`config.mk`:
```
export PLATFORM = ihp-sg13g2
export DESIGN_NAME = branch_ctrl
export DESIGN_NICKNAME = d
export VERILOG_FILES = /design/src/rtl/riscv_pkg.sv /design/src/rtl/comparator.sv /design/src/rtl/branch_ctrl.sv
export SDC_FILE = /design/constraint.sdc
export NUM_CORES = 1
export LEC_CHECK = 0
export BUFFER_PORTS_ARGS = -buffer_cell sg13g2_buf_2
export CORE_UTILIZATION = 45
export CTS_CLUSTER_DIAMETER = 60
export DETAILED_ROUTE_END_ITERATION = 8
export GPL_ROUTABILITY_DRIVEN = 0
export PLACE_DENSITY_LB_ADDON = 0.05
export SLEW_MARGIN = 0
export SYNTH_ARGS = -nofsm -noshare
export SYNTH_HDL_FRONTEND = slang
export SYNTH_SLANG_ARGS = --single-unit
```
`constraint.sdc`:
```
create_clock -name clk -period 3.1 [get_ports clk]
set_clock_uncertainty 0.1 [all_clocks]
set_input_delay 0.31 -clock clk [delete_from_list [all_inputs] [get_ports clk]]
set_output_delay 0.31 -clock clk [all_outputs]
set_load 0.01 [all_outputs]
```
`src/rtl/riscv_pkg.sv`:
```
// Shared RV32I definitions for the EX-stage control-transfer logic:
// branch funct3 codes, transfer kind encoding and the branch FSM states.
package riscv_pkg;

  localparam logic [2:0] BR_BEQ  = 3'b000;
  localparam logic [2:0] BR_BNE  = 3'b001;
  localparam logic [2:0] BR_BLT  = 3'b100;
  localparam logic [2:0] BR_BGE  = 3'b101;
  localparam logic [2:0] BR_BLTU = 3'b110;
  localparam logic [2:0] BR_BGEU = 3'b111;

  typedef enum logic [1:0] {
    KIND_BRANCH = 2'd0,
    KIND_JAL    = 2'd1,
    KIND_JALR   = 2'd2,
    KIND_RSVD   = 2'd3
  } br_kind_e;

  typedef enum logic [1:0] {
    IDLE     = 2'd0,
    REDIRECT = 2'd1,
    FLUSH    = 2'd2
  } br_state_e;

endpackage

```
`src/rtl/comparator.sv`:
```
// Unsigned magnitude/equality comparator shared by all branch conditions.
module comparator #(
  parameter int WIDTH = 32
) (
  input  logic [WIDTH-1:0] i_a,
  input  logic [WIDTH-1:0] i_b,
  output logic             o_eq,
  output logic             o_lt
);

  assign o_eq = (i_a == i_b);
  assign o_lt = (i_a <  i_b);

endmodule

```
`src/rtl/branch_ctrl.sv`:
```
// EX-stage branch resolution: evaluates conditions on one shared comparator,
// issues a registered PC redirect, then holds flush to squash IF/ID.
module branch_ctrl
  import riscv_pkg::*;
#(
  parameter int WIDTH        = 32,
  parameter int FLUSH_CYCLES = 2,
  parameter int CNT_W        = 16
) (
  input  logic             clk,
  input  logic             reset,
  input  logic             stall,
  input  logic             br_valid,
  input  logic [1:0]       br_kind,
  input  logic [2:0]       funct3,
  input  logic [WIDTH-1:0] rs1_data,
  input  logic [WIDTH-1:0] rs2_data,
  input  logic [WIDTH-1:0] pc,
  input  logic [WIDTH-1:0] imm,
  output logic             redirect,
  output logic [WIDTH-1:0] target,
  output logic             flush,
  output logic             misalign,
  output logic             busy,
  output logic [CNT_W-1:0] br_cnt,
  output logic [CNT_W-1:0] taken_cnt
);

  localparam logic [1:0]       FLUSH_INIT = (FLUSH_CYCLES > 1) ? 2'(FLUSH_CYCLES - 2) : 2'd0;
  localparam logic [WIDTH-1:0] MSB_MASK   = {1'b1, {(WIDTH-1){1'b0}}};
  localparam logic [WIDTH-1:0] JALR_MASK  = {{(WIDTH-1){1'b1}}, 1'b0};

  br_state_e        r_state;
  br_state_e        w_state_nxt;
  br_kind_e         w_kind;
  logic [1:0]       r_flush_cnt;
  logic [WIDTH-1:0] r_target;
  logic             r_misalign;
  logic [CNT_W-1:0] r_br_cnt;
  logic [CNT_W-1:0] r_taken_cnt;

  logic             w_signed;
  logic [WIDTH-1:0] w_cmp_a;
  logic [WIDTH-1:0] w_cmp_b;
  logic             w_eq;
  logic             w_lt;
  logic             w_cond;
  logic             w_taken;
  logic [WIDTH-1:0] w_jalr_sum;
  logic [WIDTH-1:0] w_target;
  logic             w_accept;
  logic             w_take;

  assign w_kind = br_kind_e'(br_kind);

  // Flipping both MSBs maps two's-complement order onto unsigned order,
  // so BLT/BGE reuse the unsigned comparator.
  assign w_signed = ~funct3[1];
  assign w_cmp_a  = w_signed ? (rs1_data ^ MSB_MASK) : rs1_data;
  assign w_cmp_b  = w_signed ? (rs2_data ^ MSB_MASK) : rs2_data;

  comparator #(.WIDTH(WIDTH)) u_cmp (
    .i_a  (w_cmp_a),
    .i_b  (w_cmp_b),
    .o_eq (w_eq),
    .o_lt (w_lt)
  );

  // NOTE: every combinational output gets a default first so no path infers a latch.
  always_comb begin
    w_cond = 1'b0;
    case (funct3)
      BR_BEQ:           w_cond = w_eq;
      BR_BNE:           w_cond = ~w_eq;
      BR_BLT, BR_BLTU:  w_cond = w_lt;
      BR_BGE, BR_BGEU:  w_cond = ~w_lt;
      default:          w_cond = 1'b0;
    endcase
  end

  always_comb begin
    w_taken = 1'b0;
    case (w_kind)
      KIND_BRANCH: w_taken = w_cond;
      KIND_JAL:    w_taken = 1'b1;
      KIND_JALR:   w_taken = 1'b1;
      default:     w_taken = 1'b0;
    endcase
  end

  assign w_jalr_sum = rs1_data + imm;
  assign w_target   = (w_kind == KIND_JALR) ? (w_jalr_sum & JALR_MASK) : (pc + imm);

  // Instructions seen outside IDLE are wrong-path and never accepted.
  assign w_accept = br_valid & ~stall & (r_state == IDLE);
  assign w_take   = w_accept & w_taken;

  always_comb begin
    w_state_nxt = r_state;
    case (r_state)
      IDLE:     if (w_take && !w_target[1]) w_state_nxt = REDIRECT;
      REDIRECT: w_state_nxt = (FLUSH_CYCLES == 1) ? IDLE : FLUSH;
      FLUSH:    if (r_flush_cnt == 2'd0) w_state_nxt = IDLE;
      default:  w_state_nxt = IDLE;
    endcase
  end

  // NOTE: sequential state uses non-blocking assignments so every register
  // samples pre-edge values regardless of statement order.
  always_ff @(posedge clk) begin
    if (reset) begin
      r_state     <= IDLE;
      r_flush_cnt <= 2'd0;
      r_target    <= '0;
      r_misalign  <= 1'b0;
      r_br_cnt    <= '0;
      r_taken_cnt <= '0;
    end else if (!stall) begin
      r_state <= w_state_nxt;
      if (r_state == REDIRECT)
        r_flush_cnt <= FLUSH_INIT;
      else if (r_state == FLUSH && r_flush_cnt != 2'd0)
        r_flush_cnt <= r_flush_cnt - 2'd1;
      if (w_take)
        r_target <= w_target;
      r_misalign <= w_take & w_target[1];
      if (w_accept && r_br_cnt != {CNT_W{1'b1}})
        r_br_cnt <= r_br_cnt + 1'b1;
      if (w_take && r_taken_cnt != {CNT_W{1'b1}})
        r_taken_cnt <= r_taken_cnt + 1'b1;
    end
  end

  assign redirect  = (r_state == REDIRECT);
  assign flush     = (r_state != IDLE);
  assign busy      = (r_state != IDLE);
  assign target    = r_target;
  assign misalign  = r_misalign;
  assign br_cnt    = r_br_cnt;
  assign taken_cnt = r_taken_cnt;

endmodule

```
==> flow_metrics.env, run 1 <==
export IMPL_synth_most_common_cell="nor2_1"
export IMPL_vias=8319
export IMPL_ir_worst_vdd_mv=4.37
export IMPL_worstPathRequired_ns=3.17
export IMPL_synth_seq_area_share_pct=23.5
export IMPL_regToRegStartpoint="taken_cnt[1]"
export IMPL_max_cap_violations=0
export IMPL_start_kind="primary input"
export IMPL_hold_viol=0
export IMPL_grt_pass1_vias=8246
export IMPL_synthSimpleGateAreaFrac_pct=33.3
export IMPL_hpwl_mm=29.6
export IMPL_synth_top_area_share_pct=23.5
export IMPL_die_width_um=214
export IMPL_yosys_top_cells_count="nor2_1, a21oi_1, o21ai_1, nand2_1, xnor2_1"
export IMPL_relSlewSlack_pct=86.0
export IMPL_synth_comb_area_leader="simple AND/OR/NAND/NOR gates"
export IMPL_grt_remaining_overflow=0
export IMPL_die_h_um=214
export IMPL_drive_above_1_share_pct=16.8
export IMPL_port_buffers=204
export IMPL_multi_input_area_mm2=0.00954
export IMPL_p_per_area_mw_per_mm2=182
export IMPL_hold_buffers=0
export IMPL_cp_arrival_ns=2.82
export IMPL_min_from="stall"
export IMPL_ioPinCount=205
export IMPL_violations="fanout limit"
export IMPL_setup_viol=0
export IMPL_place_area_mm2=0.0160
export IMPL_min_to="r_state[0]"
export IMPL_n_antenna_cell=0
export IMPL_grt_pass1_wl_mm=53.5
export IMPL_ff2ff_path_depth=14
export IMPL_hold_class="in -> reg"
export IMPL_synthFlopType="dfrbpq_1"
export IMPL_final_min_clock_period_ns=2.75
export IMPL_die_area_mm2=0.0457
export IMPL_wl_per_cell_um=24.6
export IMPL_synth_area_leaders="dfrbpq_1, xnor2_1, nor2_1"
export IMPL_path_clk_slew_ns=0.03
export IMPL_cts_root_buf="buf_8"
export IMPL_synthToLayoutAreaGrowth_pct=16.9
export IMPL_synthCells=1175
export IMPL_reg2reg_to="taken_cnt[13]"
export IMPL_cts_sinks=69
export IMPL_drt_antenna_violating_nets=0
export IMPL_seq_area_mm2=0.00338
export IMPL_clk_latency_ns=0.29
export IMPL_coreArea_mm2=0.0310
export IMPL_grt_start_max_net_pins=17
export IMPL_cts_setup_buffers=0
export IMPL_finalMaxSlewViolations=0
export IMPL_cts_resized=0
export IMPL_clockBufferDepth=2
export IMPL_nFillCells=1891
export IMPL_ys_seq_elements=69
export IMPL_setup_ws_ns=0.350
export IMPL_nWellTaps=0
export IMPL_h_tree_depth=4
export IMPL_synth_xor_area_share_pct=11.7
export IMPL_status="finished, violations left"
export IMPL_path_max_fanout=8
export IMPL_antenna_found_initial=0
export IMPL_synth_area_leader_cell="dfrbpq_1"
export IMPL_fp_row_count=46
export IMPL_p_leak_uw=0.961
export IMPL_synthMuxAreaShare_pct=1.51
export IMPL_drcViolationCount=0
export IMPL_grt_util_all_layers_pct=10.0
export IMPL_fin_nets=1559
export IMPL_viasPerCell=5.81
export IMPL_worst_pin_slew_ns=0.351
export IMPL_ys_warn_count=1
export IMPL_postLayoutCellArea_mm2=0.0168
export IMPL_worstSetupPathType="in -> reg"
export IMPL_drv_fanout=1
export IMPL_numCtsBuffers=17
export IMPL_critPathCaptureType="register"
export IMPL_whs_path_depth=3
export IMPL_cts_tree="built"
export IMPL_grt_setup_unrepaired="false"
export IMPL_drt_iter0_markers=353
export IMPL_avgSynthCellArea_um2=12.3
export IMPL_min_period_over_period_pct=88.7
export IMPL_synth_compound_area_share_pct=19.8
export IMPL_synth_area_mm2=0.0144
export IMPL_initial_core_util_pct=46.4
export IMPL_clock_fmax_mhz=364
export IMPL_ys_types=39
export IMPL_pre_cts_ws_ns=0.0106
export IMPL_drtPass1Iterations=4
export IMPL_r2r_slack_ns=0.64
export IMPL_wirelength_mm=35.2
## layout by cell type (no fill, tap or decap), types with 12 or more instances in the layout
master	n
nor3_1	63
buf_16	16
nand3_1	52
or2_1	23
nand2b_1	33
or3_1	33
a21oi_1	106
a221oi_1	26
and3_1	17
tiehi	69
a22oi_1	17
xnor2_1	85
and2_1	18
nand2_1	86
mux2_1	12
o21ai_1	106
buf_2	207
nand4_1	22
inv_1	70
dfrbpq_1	69
nor2_1	137
a21o_1	23
xor2_1	31
nor2b_1	13
buf_1	55
## stage by stage
stage          util, %  setup TNS [ns]  power [uW]  hold WS (ns)  std cells
4_1_cts           54.2               0        3070         0.125       1431
3_5_place_dp      51.6               0        1950         0.185       1403
5_1_grt           54.2               0        3190         0.150       1431
2_1_floorplan        -               0        1770         0.169       1243
3_3_place_gp      51.6          -0.188        1940         0.185       1403
6_report          54.2               0        3060         0.144       1431
## layer usage
layer,vias up,track usage (%),routed length [um]
Metal4,0,0,650
Metal5,-,0,0
Metal2,3680,23.7,18000
Metal1,4508,-,-
Metal3,131,17.0,16500
## where the power goes
group / switching (uW) / internal (uW)
Clock: 335 / 782
Combinational: 391 / 289
Sequential: 15.3 / 1250
Total: 741 / 2320
## flip-flops by register name, indices dropped and copies added, names as in the netlist
| name | count |
|---|---|
| target | 32 |
| taken_cnt | 16 |
| br_cnt | 16 |
| r_state | 2 |
| misalign | 1 |
| r_flush_cnt | 2 |
## critical path, stage by stage
cell and delay [ns]:
buf_2 0.09, inv_1 0.11, a221oi_1 0.22, nand2_1 0.10, nor4_2 0.19, nand4_1 0.37, nor4_1 0.31, xnor2_1 0.15
or3_1 0.11, and4_1 0.24, or3_1 0.23, buf_1 0.20, or3_1 0.12, a21oi_1 0.06
## area by class of cell
cell class	count	area share, %
multi-input cells	943	56.7
flip-flops and latches	69	20.1
repair buffers	262	13.5
clock buffers	17	4.45
tie cells	69	2.97
inverters	60	1.95
clock inverters	11	0.356
## worst max-delay path by stage
stage            startpoint            end  depth (start not counted)
3_5_place_dp   rs1_data[26]  taken_cnt[13]                         14
3_3_place_gp   rs1_data[26]  taken_cnt[13]                         14
5_1_grt        rs1_data[25]   taken_cnt[6]                         14
2_1_floorplan  rs1_data[26]   taken_cnt[3]                         16
6_report       rs1_data[25]  taken_cnt[13]                         14
4_1_cts        rs1_data[26]  taken_cnt[13]                         14
## cell families (layout without fill, tap and decap cells)
group,after synthesis,in the layout
xor+xnor,116,116
buf+inv,162,350
simple gates,532,532
flops,69,69
compound gates,283,283
mux,12,12
other cells,1,69
Power figures use the tool's default switching activity.
==> inputs of run 2 (changes only) <==
- clock period: 3.1 -> 2.7 ns (I/O delays scaled with it)
==> run 2 against run 1 <==
  * The flow still finishes with violations (fanout limit)
  * Utilization increased by 0.50 points
  * Setup slack lost 0.058 ns
  * Cell area increased by 0.92%
  * Global-route usage grew 0.24 points
  * Non-clock buffer count increased by 16
  * Final cell count increased by 1.1%
  * Die area did not move
  * Count of clock-buffer cells in the layout unchanged
  * Via count is 2.2% higher
  * Highest routed layer is now Metal5
==> flow_metrics.env, run 2 (same netlist as run 1, synthesis figures left out) <==
export IMPL_status="finished, violations left"
export IMPL_violations="fanout limit"
export IMPL_drt_iter0_markers=427
export IMPL_grt_pass1_wl_mm=54.8
export IMPL_coreArea_mm2=0.0310
export IMPL_grt_remaining_overflow=0
export IMPL_cp_arrival_ns=2.48
export IMPL_die_h_um=214
export IMPL_hpwl_mm=30.2
export IMPL_final_common_cell="buf_2"
export IMPL_finalMaxSlewViolations=0
export IMPL_path_clk_slew_ns=0.03
export IMPL_max_cap_violations=0
export IMPL_dp_cells=1418
export IMPL_initial_core_util_pct=46.4
export IMPL_h_tree_depth=4
export IMPL_holdWs_ns=0.105
export IMPL_final_setup_tns_ns=0
export IMPL_numCtsBuffers=17
export IMPL_p_sw_uw=853
export IMPL_cts_resized=0
export IMPL_drcViolationCount=0
export IMPL_cp_slowest_stage_delay_ns=0.26
export IMPL_fp_row_count=46
export IMPL_drt_antenna_violating_nets=0
export IMPL_cp_num_buf_inv=3
export IMPL_p_leak_uw=0.943
export IMPL_pwr_share_clk_pct=36.4
export IMPL_final_cell_mix="buf_2, nor2_1, o21ai_1, a21oi_1, nand2_1"
export IMPL_pwr_share_seq_pct=41.2
export IMPL_wl_metal4_um=663
export IMPL_drv_fanout=1
export IMPL_swShare_pct=24.2
export IMPL_die_width_um=214
export IMPL_grt_util_all_layers_pct=10.3
export IMPL_start_kind="primary input"
export IMPL_grt_setup_unrepaired="false"
export IMPL_hold_buffers=0
export IMPL_fin_nets=1575
export IMPL_vias=8502
export IMPL_p_per_area_mw_per_mm2=207
export IMPL_viasPerCell=5.88
export IMPL_port_buffers=204
export IMPL_worst_pin_slew_ns=0.405
export IMPL_hold_viol=0
export IMPL_min_period_over_period_pct=89.2
export IMPL_path_max_fanout=8
export IMPL_wirelength_mm=35.8
export IMPL_power_internal_uw=2670
export IMPL_ir_worst_vdd_mv=6.82
export IMPL_wl_per_cell_um=24.7
export IMPL_synthToLayoutAreaGrowth_pct=18.0
export IMPL_dr_wl_metal3_mm=17.0
export IMPL_drtPass1Iterations=5
export IMPL_grt_pass1_vias=8560
export IMPL_nWellTaps=0
export IMPL_slowest_stage="or3_1"
export IMPL_antenna_found_initial=0
export IMPL_critPathMostFrequentCell="or3_1"
export IMPL_largest_reg_flops=32
export IMPL_final_min_clock_period_ns=2.41
export IMPL_wl_metal2_mm=18.1
export IMPL_worstPathRequired_ns=2.77
export IMPL_relSlewSlack_pct=83.9
export IMPL_clock_fmax_mhz=415
export IMPL_n_antenna_cell=0
export IMPL_ioPinCount=205
export IMPL_crit_chain="buf_2, or2_1, a221oi_1, nand2_1, nor4_2, nand4_1, buf_4, nor4_1, xnor2_1, or3_1, and4_1, or3_1, buf_4, or3_1, a21oi_1"
export IMPL_layout_cells_non_filler=1447
export IMPL_worstSetupPathType="in -> reg"
export IMPL_clockBufferDepth=2
export IMPL_cts_tree="built"
export IMPL_die_area_mm2=0.0457
export IMPL_drive_above_1_share_pct=17.3
export IMPL_cts_setup_buffers=0
export IMPL_hold_class="in -> reg"
export IMPL_nFillCells=1938
export IMPL_combPwrFrac_pct=22.4
export IMPL_grt_start_max_net_pins=17
export IMPL_multi_input_area_mm2=0.00954
export IMPL_cts_root_buf="buf_8"
export IMPL_clk_latency_ns=0.30
export IMPL_setup_viol=0
export IMPL_seq_area_mm2=0.00338
export IMPL_path_delay_family="simple AND/OR/NAND/NOR gates"
export IMPL_power_uw=3520
export IMPL_critPathCaptureType="register"
export IMPL_cts_sinks=69
[run 2: metrics by stage]
stage               setup WS [ns]  util (%)  area (um^2)
finish                      0.292      54.7        17000
global route              0.00148      54.7        17000
CTS                        0.0954      54.7        17000
detailed placement         -0.205      52.1        16200
global placement           -0.220      52.1        16200
floorplan                   0.420         -        14900
[run 2: routing by layer]
layer / GRT usage (%) / share of wire [%] / up-vias
Metal5: 0 / 0.078 / -
Metal3: 17.6 / 47 / 116
Metal1: - / - / 4542
Metal4: 0 / 1.9 / 4
Metal2: 24.0 / 51 / 3840
[run 2: worst min-delay path: cells and delay by family]
kind	cells	cell delay (ns)
buffers and inverters	1	0.09
AOI/OAI and AO/OA	1	0.06
and+or+nand+nor	1	0.04
[run 2: power by group through the flow]
stage	registers, uW	clock network, uW	logic, uW
final	1450	1280	789
after global routing	1450	1350	879
after CTS	1450	1310	786
after detailed placement	1460	0	782
after global placement	1460	0	776
after floorplan	1460	0	568
[run 2: layout make-up]
type	instances	area share [%]
clock inverter	11	0.352
multi-input combinational	943	56.1
timing repair buffer	278	14.3
inverter	60	1.93
tie	69	2.95
clock buffer	17	4.41
sequential	69	19.9
[run 2: final timing paths]
| kind | from | end | slack, ns | cells past startpoint |
|---|---|---|---|---|
| worst min-delay path | stall | r_state[0] | 0.10 | 3 |
| worst min register to register | r_flush_cnt[1] | r_flush_cnt[1] | 0.19 | 2 |
| worst max-delay path | rs1_data[26] | taken_cnt[3] | 0.29 | 15 |
| worst max register to register | taken_cnt[1] | taken_cnt[13] | 0.33 | 14 |
